**src/rtl/mdu_pkg.sv**
```systemverilog
// Shared types for the iterative multiply/divide unit: op codes, FSM states
// and the divide-op classifier.
package mdu_pkg;

   typedef enum logic [2:0] {
      OP_MULT  = 3'd0,
      OP_MULTU = 3'd1,
      OP_DIV   = 3'd2,
      OP_DIVU  = 3'd3,
      OP_MADD  = 3'd4,
      OP_MADDU = 3'd5,
      OP_MSUB  = 3'd6,
      OP_MSUBU = 3'd7
   } op_t;

   typedef enum logic [1:0] {
      IDLE = 2'd0,
      MUL  = 2'd1,
      DIV  = 2'd2,
      FIX  = 2'd3
   } state_t;

   function automatic logic is_div(input logic [2:0] op);
      return (op == OP_DIV) || (op == OP_DIVU);
   endfunction

endpackage

```
**src/rtl/mdu_divider.sv**
```systemverilog
// Restoring radix-2 divider on operand magnitudes: one quotient bit per
// enabled cycle, last_o flags the final iteration.
module mdu_divider #(
   parameter int WIDTH = 32
) (
   input  logic             clk,
   input  logic             rst_n,
   input  logic             load_i,
   input  logic             en_i,
   input  logic [WIDTH-1:0] dividend_i,
   input  logic [WIDTH-1:0] divisor_i,
   output logic             last_o,
   output logic [WIDTH-1:0] quo_o,
   output logic [WIDTH-1:0] rem_o
);
   localparam int CW = $clog2(WIDTH);

   logic [WIDTH-1:0] rem_q, rem_d, quo_q, quo_d, dsr_q, diff;
   logic [WIDTH:0]   shifted;
   logic [CW-1:0]    cnt_q;
   logic             ge;

   // quo_q doubles as the dividend shift register; its MSB feeds the remainder
   assign shifted = {rem_q, quo_q[WIDTH-1]};
   assign ge      = shifted >= {1'b0, dsr_q};
   assign diff    = shifted[WIDTH-1:0] - dsr_q;

   always_comb begin
      rem_d = shifted[WIDTH-1:0];
      quo_d = {quo_q[WIDTH-2:0], 1'b0};
      if (ge) begin
         rem_d = diff;
         quo_d = {quo_q[WIDTH-2:0], 1'b1};
      end
   end

   always_ff @(posedge clk or negedge rst_n) begin
      if (!rst_n) begin
         rem_q <= '0;
         quo_q <= '0;
         dsr_q <= '0;
         cnt_q <= '0;
      end else if (load_i) begin
         rem_q <= '0;
         quo_q <= dividend_i;
         dsr_q <= divisor_i;
         cnt_q <= '0;
      end else if (en_i) begin
         rem_q <= rem_d;
         quo_q <= quo_d;
         cnt_q <= cnt_q + 1'b1;
      end
   end

   assign last_o = en_i && (cnt_q == CW'(WIDTH - 1));
   assign quo_o  = quo_q;
   assign rem_o  = rem_q;

endmodule

```
**src/rtl/mult_div_unit.sv**
```systemverilog
// Iterative MIPS multiply/divide unit owning HI/LO; shift-add multiply here,
// restoring divide in mdu_divider. MULT_ACCUM_EN enables MADD/MSUB ops 4-7.
module mult_div_unit
   import mdu_pkg::*;
#(
   parameter int WIDTH      = 32,
   parameter int MUL_CYCLES = WIDTH
) (
   input  logic             clk,
   input  logic             reset,
   input  logic             start,
   input  logic [2:0]       op,
   input  logic [WIDTH-1:0] a,
   input  logic [WIDTH-1:0] b,
   input  logic             hi_we,
   input  logic             lo_we,
   input  logic [WIDTH-1:0] wdata,
   output logic             busy,
   output logic             done,
   output logic             div_by_zero,
   output logic [WIDTH-1:0] hi,
   output logic [WIDTH-1:0] lo
);
   localparam int BPC = WIDTH / MUL_CYCLES;
   localparam int CW  = $clog2(WIDTH);

   state_t             state_q, state_d;
   logic [2:0]         op_q;
   logic               neg_q, neg_rem_q, bz_q;
   logic [WIDTH-1:0]   a_q, mcand_q, hi_q, hi_d, lo_q, lo_d;
   logic [2*WIDTH-1:0] prod_q, prod_step, prod_fix;
   logic [CW-1:0]      mcnt_q;
   logic               done_q, done_d, dz_q, dz_d;
   logic               accept, op_signed, op_is_mul, div_last;
   logic [WIDTH-1:0]   a_mag, b_mag, quo, rem, quo_fix, rem_fix;
   logic [WIDTH:0]     sum;

   assign op_signed = ~op[0];
   assign a_mag     = (op_signed && a[WIDTH-1]) ? -a : a;
   assign b_mag     = (op_signed && b[WIDTH-1]) ? -b : b;

`ifdef MULT_ACCUM_EN
   assign op_is_mul = !is_div(op);
`else
   assign op_is_mul = (op == OP_MULT) || (op == OP_MULTU);
`endif

   always_comb begin
      state_d = state_q;
      accept  = 1'b0;
      case (state_q)
         IDLE: if (start) begin
            accept = 1'b1;
            if (is_div(op))     state_d = DIV;
            else if (op_is_mul) state_d = MUL;
         end
         MUL:     if (mcnt_q == CW'(MUL_CYCLES - 1)) state_d = FIX;
         DIV:     if (div_last) state_d = FIX;
         FIX:     state_d = IDLE;
         default: state_d = IDLE;
      endcase
   end

   // Multiplier sits in prod_q's low half and shifts out as product bits shift in
   always_comb begin
      prod_step = prod_q;
      sum       = '0;
      for (int i = 0; i < BPC; i++) begin
         sum       = {1'b0, prod_step[2*WIDTH-1:WIDTH]} + (prod_step[0] ? {1'b0, mcand_q} : '0);
         prod_step = {sum, prod_step[WIDTH-1:1]};
      end
   end

   assign prod_fix = neg_q     ? -prod_q : prod_q;
   assign quo_fix  = neg_q     ? -quo    : quo;
   assign rem_fix  = neg_rem_q ? -rem    : rem;

   always_comb begin
      hi_d   = hi_q;
      lo_d   = lo_q;
      dz_d   = dz_q;
      done_d = 1'b0;
      if (state_q == IDLE) begin
         if (hi_we)  hi_d = wdata;
         if (lo_we)  lo_d = wdata;
         if (accept) dz_d = 1'b0;
      end else if (state_q == FIX) begin
         done_d = 1'b1;
         if (is_div(op_q)) begin
            if (bz_q) begin
               hi_d = a_q;
               lo_d = '1;
               dz_d = 1'b1;
            end else begin
               hi_d = rem_fix;
               lo_d = quo_fix;
            end
         end else begin
`ifdef MULT_ACCUM_EN
            if (op_q[2])
               {hi_d, lo_d} = op_q[1] ? ({hi_q, lo_q} - prod_fix) : ({hi_q, lo_q} + prod_fix);
            else
               {hi_d, lo_d} = prod_fix;
`else
            {hi_d, lo_d} = prod_fix;
`endif
         end
      end
   end

   always_ff @(posedge clk or negedge reset) begin
      if (!reset) begin
         state_q   <= IDLE;
         hi_q      <= '0;
         lo_q      <= '0;
         done_q    <= 1'b0;
         dz_q      <= 1'b0;
         op_q      <= '0;
         a_q       <= '0;
         bz_q      <= 1'b0;
         neg_q     <= 1'b0;
         neg_rem_q <= 1'b0;
         mcand_q   <= '0;
         prod_q    <= '0;
         mcnt_q    <= '0;
      end else begin
         state_q <= state_d;
         hi_q    <= hi_d;
         lo_q    <= lo_d;
         done_q  <= done_d;
         dz_q    <= dz_d;
         if (accept) begin
            op_q      <= op;
            a_q       <= a;
            bz_q      <= (b == '0);
            neg_q     <= op_signed & (a[WIDTH-1] ^ b[WIDTH-1]);
            neg_rem_q <= op_signed & a[WIDTH-1];
            mcand_q   <= a_mag;
            prod_q    <= {{WIDTH{1'b0}}, b_mag};
            mcnt_q    <= '0;
         end else if (state_q == MUL) begin
            prod_q <= prod_step;
            mcnt_q <= mcnt_q + 1'b1;
         end
      end
   end

   mdu_divider #(.WIDTH(WIDTH)) u_div (
      .clk       (clk),
      .rst_n     (reset),
      .load_i    (accept && is_div(op)),
      .en_i      (state_q == DIV),
      .dividend_i(a_mag),
      .divisor_i (b_mag),
      .last_o    (div_last),
      .quo_o     (quo),
      .rem_o     (rem)
   );

   assign busy        = (state_q != IDLE);
   assign done        = done_q;
   assign div_by_zero = dz_q;
   assign hi          = hi_q;
   assign lo          = lo_q;

endmodule

```
**config.mk**
```make
export PLATFORM = ihp-sg13g2
export DESIGN_NAME = mult_div_unit
export DESIGN_NICKNAME = d
export VERILOG_FILES = /design/src/rtl/mdu_pkg.sv /design/src/rtl/mdu_divider.sv /design/src/rtl/mult_div_unit.sv
export SDC_FILE = /design/constraint.sdc
export NUM_CORES = 1
export LEC_CHECK = 0
export ABC_AREA = 1
export BUFFER_PORTS_ARGS = -buffer_cell sg13g2_buf_2
export CORE_MARGIN = 20
export CORE_UTILIZATION = 40
export DETAILED_ROUTE_END_ITERATION = 8
export PLACE_DENSITY_LB_ADDON = 0.08
export SYNTH_ARGS = -nofsm -noshare
export SYNTH_HDL_FRONTEND = slang
export SYNTH_SLANG_ARGS = --single-unit
```
**constraint.sdc**
```tcl
create_clock -name clk -period 4.2 [get_ports clk]
set_input_delay 0.84 -clock clk [delete_from_list [all_inputs] [get_ports clk]]
set_output_delay 0.84 -clock clk [all_outputs]
set_load 0.03 [all_outputs]
```
==> impl_summary.log, run 1 <==
INFO  metric ff_latch_area = 15000 um2
INFO  metric max_slew_violation_count = 0
INFO  metric floorplan.die_area = 119000 um2
INFO  metric pwr-share-comb = between 40% and 50%
INFO  metric drv_cap = 0
INFO  metric fin_nets = approximately 3200
INFO  metric netSwitchingFraction = 37.8%
INFO  metric synth.yosys.seq_area_share = 40.5%
INFO  metric antenna_found_initial = 0
INFO  metric p_leak = about 3300 nW
INFO  metric globalRouteOverflowTotal = 0
INFO  metric arrival = around 4.1 ns
INFO  metric global_route_wire_length_before_repair = about 140000 um
INFO  metric antenna-diode-count = 0
INFO  metric fin_ws = 0.236 ns
INFO  metric status = finished clean
INFO  metric gp_congestion = 0.524
INFO  metric grt_usage = between 10% and 20%
INFO  metric drc = 0
INFO  metric postSynthRegisterBits = roughly 310
INFO  metric yosys.cell_types.count = 35
INFO  metric n_tap_cell = 0
INFO  metric hold_viol_final = 0
INFO  metric critical_path_depth = 41
INFO  metric post_route_cells_drive_above_1_share = 9.21%
INFO  metric max_stage_delay = approximately 0.21 ns
INFO  metric synth_flop_cell = dfrbpq_1
INFO  metric pre_cts_slack = -0.147 ns
INFO  metric cell_repeated_most_along_the_worst_path = nor2_2
INFO  metric chipWidth = ~340 um
INFO  metric cts-root-to-sink-buffers = 3
INFO  metric die_height = 344 um
INFO  metric critical-path-top-delay-family = simple AND/OR/NAND/NOR gates
INFO  metric unrepaired_setup_endpoints_after_global_routing = true
INFO  metric cts_root_buf = buf_16
INFO  metric layout-area-overhead-vs-synth = 11.2%
INFO  metric pin_count_of_the_biggest_net_entering_global_routing = 9
INFO  metric worst_path_required_time = 4.35 ns
INFO  metric period_share = 94.4%
INFO  metric startpoint_type = flip-flop
INFO  metric timing.slew.headroom = 67.8%
INFO  metric cellPowerDensity = just under 400 nW/um2
INFO  metric worst_slew_pin_slew = about 0.8 ns
INFO  metric critPathBufInv = 12
INFO  metric ioPinCount = around 170
INFO  metric wl_per_cell = approximately 32 um
INFO  metric postRouteWirelength = between 90000 and 100000 um
INFO  metric multi_input_area = between 15000 and 20000 um2
INFO  metric cts.sink_count = just over 300
INFO  metric synth.net_count = 2960
INFO  metric timing.setup.critical_path_class = flip-flop to flip-flop
INFO  metric syn-mean-instance-area = roughly 13 um2
INFO  metric number_of_instances_in_the_synthesized_netlist = 2856
INFO  metric worst-r2r-cell-count = approximately 40
INFO  metric cts-buffers-inserted = 48
INFO  metric hold_class = flip-flop to flip-flop
INFO  metric cts_tree = done
INFO  metric whs_path_depth = 2
INFO  metric irDropWorstVdd = around 18 mV
INFO  metric cts.htree.levels = 3
INFO  metric worstSkewPairLatency = 0.28 ns
INFO  metric n_fill_cell = ~5700
INFO  metric routed_via_density = between 6 and 7
INFO  metric seqPwrFrac = roughly two fifths
INFO  metric finClkSkew = roughly 0.0066 ns
INFO  metric net-switching-power = around 0.0061 W
INFO  metric hold_slack = around 0.29 ns
INFO  metric start_util = about two fifths
INFO  metric drtAntennaViolNets = 0
INFO  metric fanout_violations = 0
INFO  metric vias = ~20000
INFO  metric rows = ~80
INFO  metric dr.first_iter.drc_count = 936
INFO  metric clk_pin_slew_worst_paths = 0.02 ns
INFO  metric f_max = roughly 0.25 GHz
INFO  metric placed_cells = 3050
INFO  metric floorplan.core_area = roughly 90000 um2
INFO  metric p_int = slightly above 0.01 W
INFO  metric dr.pass1.iters = 6
INFO  metric cpMaxStageDelayCell = dfrbpq_2
INFO  metric place.port_buffers = 170
INFO  metric layout_min_cycle_time = roughly 4 ns
INFO  metric setup.worst_path.end_class = flip-flop
INFO  metric setup_tns = 0 ns
INFO  metric dp_hpwl = 81700 um
INFO  metric cp_max_fo = 5
INFO  metric setup_viol = 0
INFO  metric syn_area = 37000 um2
INFO  metric layout.cells.non_filler = between 3000 and 4000
INFO  metric cts-hold-fix-buffers = 0
INFO  metric grt_pass1_vias = slightly below 20000
INFO  metric yosys_warnings = 1
INFO  metric power.clock.fraction = approximately 17%
-- layer usage --
layer	global-route usage (%)	routed length (um)
Metal2	25.0	49900
Metal5	0	52
Metal4	0.107	2870
Metal3	18.3	46800
-- per-stage QoR --
step | instance area (um2) | power, W | utilization [%]
floorplan | 37000 | 0.0112 | -
finish | 41200 | 0.0162 | 45.4
detailed placement | 38700 | 0.0135 | 42.6
global route | 41200 | 0.0172 | 45.4
CTS | 40900 | 0.0162 | 45.1
global placement | 38700 | 0.0134 | 42.6
-- cell families (layout without fill, tap and decap cells) --
family	count (synthesis)	count (layout)	share of synthesized area [%]
multiplexers	28	28	1.37
flip-flops	306	306	40.5
buffers and inverters	540	810	9.46
AO/OA/AOI/OAI	724	724	18.9
XOR/XNOR	128	128	5.02
AND/OR/NAND/NOR	1130	1130	24.8
-- power groups by stage --
stage	logic [W]	clock network, W	registers (W)
after floorplan	0.00472	0	0.00650
after global placement	0.00667	0	0.00671
after global routing	0.00758	0.00279	0.00681
after detailed placement	0.00675	0	0.00671
after CTS	0.00679	0.00268	0.00669
final	0.00681	0.00267	0.00669
-- cells in the final DEF, fill, tap and decap left out, drive strengths merged --
master	n
nor2	253
dfrbpq	306
nand4	5
or3	1
mux2	28
nor3	60
buf	508
nand3b	46
a21o	35
inv	302
xnor2	96
xor2	32
a21oi	266
o21ai	273
nand3	138
nor2b	26
nand2	524
a22oi	149
nor4	3
or2	7
and2	5
nand2b	61
and3	1
a221oi	1
-- Yosys cell counts, types with 17 or more instances --
cell,instances,area share [%]
a21o_1,35,1.2
a21oi_1,260,6.4
a22oi_1,149,4.4
buf_1,203,4.0
buf_2,29,0.71
dfrbpq_1,306,40
inv_1,298,4.4
mux2_1,28,1.4
nand2_1,513,10
nand2b_1,59,1.4
nand3_1,138,3.4
nand3b_1,46,1.6
nor2_1,236,4.6
nor2_2,17,0.50
nor2b_1,25,0.61
nor3_1,55,1.3
o21ai_1,273,6.7
xnor2_1,96,3.8
xor2_1,32,1.3
-- flip-flops by register name, summed over array words and instances, names as in the netlist, 2 cells and up --
| signal | cells |
|---|---|
| hi | 32 |
| mcand_q | 31 |
| u_div.rem_o | 32 |
| u_div.cnt_q | 5 |
| op_q | 2 |
| state_q | 2 |
| u_div.dsr_q | 32 |
| lo | 32 |
| prod_q | 64 |
| mcnt_q | 5 |
| u_div.quo_o | 32 |
| a_q | 32 |
-- final timing paths --
kind,slack (ns),to,start
max,0.24,hi[10],prod_q[1]
min,0.29,lo[0],lo[0]
max reg2reg,0.24,hi[10],prod_q[1]
min reg2reg,0.29,lo[0],lo[0]
max in group asynchronous,2.27,a_q[15],reset
min in group asynchronous,0.82,prod_q[63],reset
-- tightest hold or removal path: stages (launching register included) --
cell      delay [ns]
dfrbpq_1        0.17
inv_1           0.03
a21oi_1         0.05
-- cell type report --
type / count / share of cell area (%)
clock buffer: 50 / 5.51
inverter: 302 / 4.03
multi-input combinational: 2010 / 45.1
sequential: 306 / 36.4
timing repair buffer: 458 / 8.92
-- what timing repair did --
| action | CTS | global route |
|---|---|---|
| endpoints found under the setup margin | 0 | 48 |
| gates resized for setup | 0 | 16 |
| setup buffers | 0 | 26 |
No activity file was read; power rests on OpenSTA's default activity.
==> inputs of run 2 (changes only) <==
Settings changed: MAX_ROUTING_LAYER from default to Metal4.
Clock period 4.2 ns to 4.4 ns, I/O delays scaled along.
==> impl_summary.log, run 2 (same netlist as run 1, synthesis figures left out) <==
INFO  metric cts.sink_count = between 300 and 400
INFO  metric cp_max_fo = 3
INFO  metric dp_hpwl = roughly 82000 um
INFO  metric grt_pass1_vias = about 20000
INFO  metric startpoint_type = input pin
INFO  metric timing.slew.headroom = a little under three quarters
INFO  metric start_util = approximately two fifths
INFO  metric final_design_area_excluding_fillers = ~41000 um2
INFO  metric fin_nets = ~3200
INFO  metric cts-buffers-inserted = 48
INFO  metric dr.pass1.iters = 5
INFO  metric pin_count_of_the_biggest_net_entering_global_routing = 9
INFO  metric arrival = 4.22 ns
INFO  metric max_stage_delay = about 0.22 ns
INFO  metric finClkSkew = 0.00916 ns
INFO  metric cp-startpoint = b[1]
INFO  metric largest-register = prod_q
INFO  metric regToRegEndpoint = hi[26]
INFO  metric unrepaired_setup_endpoints_after_global_routing = false
INFO  metric drc = 0
INFO  metric hold_class = flip-flop to flip-flop
INFO  metric drv_cap = 0
INFO  metric placed_cell_area = 38600 um2
INFO  metric postRouteWirelength = slightly below 100000 um
INFO  metric hold_viol_final = 0
INFO  metric rows = between 70 and 80
INFO  metric die_height = 344 um
INFO  metric worstSkewPairLatency = 0.28 ns
INFO  metric wl_per_cell = around 32 um
INFO  metric cts-root-to-sink-buffers = 3
INFO  metric ff_latch_area = 15000 um2
INFO  metric n_fill_cell = ~5700
INFO  metric cts-hold-fix-buffers = 0
INFO  metric floorplan.core_area = roughly 91000 um2
INFO  metric antenna_found_initial = 0
INFO  metric layout_common_cells = 512 x nand2_1, 306 x dfrbpq_1, 297 x inv_1
INFO  metric critical_path.reg2reg.startpoint = prod_q[1]
INFO  metric p_leak = approximately 3300 nW
INFO  metric cpMaxStageDelayCell = or3_2
INFO  metric multi_input_area = 18600 um2
INFO  metric max_slew_violation_count = 0
INFO  metric f_max = around 0.25 GHz
INFO  metric layout.cells.most_common = nand2_1
INFO  metric cts_root_buf = buf_16
INFO  metric irDropWorstVdd = between 15 and 20 mV
INFO  metric placed_cells = about 3000
INFO  metric ff2ff_setup_slack = between 0.3 and 0.4 ns
INFO  metric worst-r2r-cell-count = 36
INFO  metric vias = slightly below 20000
INFO  metric floorplan.die_area = 119000 um2
INFO  metric gp_congestion = around 0.65
INFO  metric worst_slew_pin_slew = 0.722 ns
INFO  metric layout-area-overhead-vs-synth = 10.7%
INFO  metric finalPower = between 0.015 and 0.02 W
INFO  metric global_route_wire_length_before_repair = ~150000 um
INFO  metric ioPinCount = 171
INFO  metric routed_via_density = 6.35
INFO  metric fanout_violations = 0
INFO  metric dr.first_iter.drc_count = 995
INFO  metric cts_tree = done
INFO  metric layout.cells.non_filler = ~3100
INFO  metric status = finished clean
INFO  metric timing.setup.critical_path_class = input pin to flip-flop
INFO  metric setup.worst_path.end_class = flip-flop
INFO  metric post_route_cells_drive_above_1_share = between 8 and 9%
INFO  metric chipWidth = roughly 340 um
INFO  metric clk_pin_slew_worst_paths = around 0.03 ns
INFO  metric period_share = just over 90%
INFO  metric worst_path_required_time = between 4 and 5 ns
INFO  metric grt_usage = 14.8%
INFO  metric cts.htree.levels = 3
INFO  metric globalRouteOverflowTotal = 0
INFO  metric place.port_buffers = 170
INFO  metric drtAntennaViolNets = 0
INFO  metric worstSetupEndpoint = prod_q[29]
INFO  metric largest_register_ffs = 64
INFO  metric n_tap_cell = 0
INFO  metric cellPowerDensity = approximately 370 nW/um2
INFO  metric layout_min_cycle_time = 4.07 ns
INFO  metric setup_viol = 0
INFO  metric antenna-diode-count = 0
==> run 2: cell types whose count changed in the layout (fill, tap and decap cells not counted), sizes merged <==
| cell | change |
|---|---|
| buf | -15 |
==> run 2: worst min-delay path by stage <==
stage,from,to,slack (ns),cells past startpoint
finish,mcnt_q[1],mcnt_q[1],0.28,2
global route,mcnt_q[1],mcnt_q[1],0.30,2
CTS,mcnt_q[1],mcnt_q[1],0.28,2
detailed placement,mcnt_q[1],mcnt_q[1],0.28,2
global placement,mcnt_q[1],mcnt_q[1],0.27,2
floorplan,mcnt_q[1],mcnt_q[1],0.26,2
==> run 2: final cells by class <==
type / count / area share (%)
Multi-Input combinational cell: 2010 / 45.3
Sequential cell: 306 / 36.5
Timing Repair Buffer: 443 / 8.60
Clock buffer: 50 / 5.53
Inverter: 302 / 4.04
==> run 2: repair_timing <==
action                                  in CTS  in global routing
setup buffers                                0                 20
resized for setup                            0                  8
endpoints found under the setup margin       0                 24
==> run 2: metal layers <==
metal | share of wire (%) | wire length [um] | GRT usage [%] | up-vias
Metal5 | 0 | 0 | - | -
Metal4 | 3.5 | 3420 | 0.164 | 0
Metal3 | 47 | 46200 | 18.3 | 418
Metal2 | 50 | 49100 | 25.0 | 9238
Metal1 | - | - | - | 10098
==> run 2: critical path: cells and delay by family <==
kind            cells  cell delay, ns
xor+xnor            1            0.12
simple gates       23            2.59
compound gates      1            0.10
buf+inv             8            0.52
==> run 2: metrics by stage <==
step / hold slack, ns / setup slack (ns) / utilization, % / TNS [ns]
after detailed placement: 0.276 / -0.0180 / 42.5 / -0.0381
final: 0.283 / 0.330 / 45.2 / 0
after floorplan: 0.264 / 0.630 / - / 0
after CTS: 0.283 / 0.308 / 45.0 / 0
after global routing: 0.304 / 0.0102 / 45.2 / 0
after global placement: 0.274 / -0.0135 / 42.5 / -0.0340
==> run 2: report_power, final <==
group          internal [W]  switching [W]  total, W
Clock               0.00165       0.000887   0.00254
Combinational       0.00228        0.00414   0.00641
Sequential          0.00564       0.000756   0.00640
==> inputs of run 3 (changes only) <==
Clock period 4.4 ns to 3.7 ns, I/O delays scaled along.
==> impl_summary.log, run 3 (same netlist as run 1, synthesis figures left out) <==
INFO  metric hold_viol_final = 0
INFO  metric layout_min_cycle_time = about 3.8 ns
INFO  metric layout_common_cells = 505 x nand2_1, 401 x buf_1, 302 x dfrbpq_1
INFO  metric detail_route.wirelength.metal2 = between 50000 and 60000 um
INFO  metric unrepaired_setup_endpoints_after_global_routing = true
INFO  metric antenna-diode-count = 0
INFO  metric timing.setup.critical_path_class = flip-flop to flip-flop
INFO  metric post_route_cells_drive_above_1_share = 11.2%
INFO  metric cts.htree.levels = 3
INFO  metric drc = 0
INFO  metric fin_ws = -0.102 ns
INFO  metric cpMaxStageDelayCell = dfrbpq_2
INFO  metric arrival = ~4 ns
INFO  metric multi_input_area = around 19000 um2
INFO  metric layout-area-overhead-vs-synth = 14.9%
INFO  metric cell_repeated_most_along_the_worst_path = nor2_2
INFO  metric drtAntennaViolNets = 0
INFO  metric start_util = roughly two fifths
INFO  metric p_leak = between 3000 and 4000 nW
INFO  metric max_slew_violation_count = 0
INFO  metric n_tap_cell = 0
INFO  metric cts.sink_count = slightly above 300
INFO  metric largest_register_ffs = 64
INFO  metric n_fill_cell = roughly 5700
INFO  metric largest-register = prod_q
INFO  metric ioPinCount = 171
INFO  metric metal4_routed_wl = between 3000 and 4000 um
INFO  metric gp_congestion = around 0.65
INFO  metric finClkSkew = 0.0109 ns
INFO  metric globalRouteOverflowTotal = 0
INFO  metric cts_root_buf = buf_16
INFO  metric floorplan.core_area = slightly above 90000 um2
INFO  metric pre_cts_slack = -0.502 ns
INFO  metric pin_count_of_the_biggest_net_entering_global_routing = 9
INFO  metric setup_viol = 12
INFO  metric finalPower = roughly 0.019 W
INFO  metric hold_slack = around 0.29 ns
INFO  metric worst_path_required_time = ~3.8 ns
INFO  metric routed_via_density = between 6 and 7
INFO  metric layout.cells.non_filler = about 3300
INFO  metric cts-root-to-sink-buffers = 3
INFO  metric dr_wl_metal3 = roughly 46000 um
INFO  metric irDropWorstVdd = 11.1 mV
INFO  metric layout.cells.most_common = nand2_1
INFO  metric fin_nets = about 3400
INFO  metric dr.pass1.iters = 5
INFO  metric failed_checks = negative setup slack
INFO  metric place.port_buffers = 170
INFO  metric clk_pin_slew_worst_paths = 0.03 ns
INFO  metric critPathBufInv = 8
INFO  metric cp_max_fo = 6
INFO  metric dr.first_iter.drc_count = approximately 1100
INFO  metric cts-buffers-inserted = between 40 and 50
INFO  metric floorplan.die_area = ~120000 um2
INFO  metric startpoint_type = flip-flop
INFO  metric hold_class = flip-flop to flip-flop
INFO  metric timing.slew.headroom = between 70% and 80%
INFO  metric global_route_wire_length_before_repair = 147000 um
INFO  metric worst_slew_pin_slew = between 0.6 and 0.7 ns
INFO  metric postRouteWirelength = ~100000 um
INFO  metric die_height = 344 um
INFO  metric cts_tree = done
INFO  metric rows = just under 80
INFO  metric ff_latch_area = 15000 um2
INFO  metric vias = around 20000
INFO  metric placed_cells = 3138
INFO  metric worstSkewPairLatency = between 0.2 and 0.3 ns
INFO  metric chipWidth = between 300 and 400 um
INFO  metric drv_cap = 0
INFO  metric cellPowerDensity = about 440 nW/um2
INFO  metric f_max = 0.263 GHz
INFO  metric dp_hpwl = roughly 80000 um
INFO  metric grt_usage = 14.8%
INFO  metric max_stage_delay = ~0.18 ns
INFO  metric setup_tns = -0.814 ns
INFO  metric critical-path-top-delay-family = simple AND/OR/NAND/NOR gates
INFO  metric setup.worst_path.end_class = flip-flop
INFO  metric grt_pass1_vias = 20635
INFO  metric antenna_found_initial = 0
INFO  metric period_share = 103%
INFO  metric fanout_violations = 0
INFO  metric status = finished, violations left
INFO  metric wl_per_cell = between 30 and 40 um
## run 3: cell types whose count changed in the layout (fill, tap and decap cells not counted), sizes merged
cell,previous run,this run
buf,493,652
## run 3: routing by layer
metal / share of wire (%) / global-route usage (%) / up-vias
Metal2: 50 / 25.4 / 9543
Metal4: 3.9 / 0.293 / 0
Metal1: - / - / 10421
Metal3: 46 / 17.9 / 508
Metal5: 0 / - / -
## run 3: cell type report
class | instances | area share, %
Clock buffer | 50 | 5.33
Inverter | 302 | 3.94
Multi-Input combinational cell | 2010 | 44.1
Sequential cell | 306 | 35.2
Timing Repair Buffer | 602 | 11.4
## run 3: path summary, 6_finish.rpt
path,cells past startpoint,slack (ns),end,start
setup / recovery,39,-0.10,hi[22],prod_q[1]
hold / removal,2,0.29,mcnt_q[1],mcnt_q[1]
setup reg to reg,39,-0.10,hi[22],prod_q[1]
hold reg to reg,2,0.29,mcnt_q[1],mcnt_q[1]
max in group asynchronous,6,1.88,hi[21],reset
min in group asynchronous,1,0.78,prod_q[62],reset
## run 3: where the power goes
group	switching (W)	internal [W]
clock network	0.00107	0.00197
logic	0.00510	0.00294
registers	0.000848	0.00671
total	0.00701	0.0116
## run 3: worst min-delay path: cells and delay by family, from the launching register on
family / cells / cell delay, ns
simple gates: 1 / 0.03
compound gates: 1 / 0.04
flops: 1 / 0.17
## run 3: per-stage QoR
step	cell area [um2]	utilization, %
after floorplan	37000	-
after global placement	39400	43.4
after detailed placement	39400	43.4
after CTS	41700	46.0
after global routing	42600	46.9
final	42600	46.9
## run 3: timing repair
item	CTS	global route
pin swaps	0	55
gates resized for setup	5	77
hold buffers	0	0
setup buffers	1	92
endpoints found under the setup margin	9	97
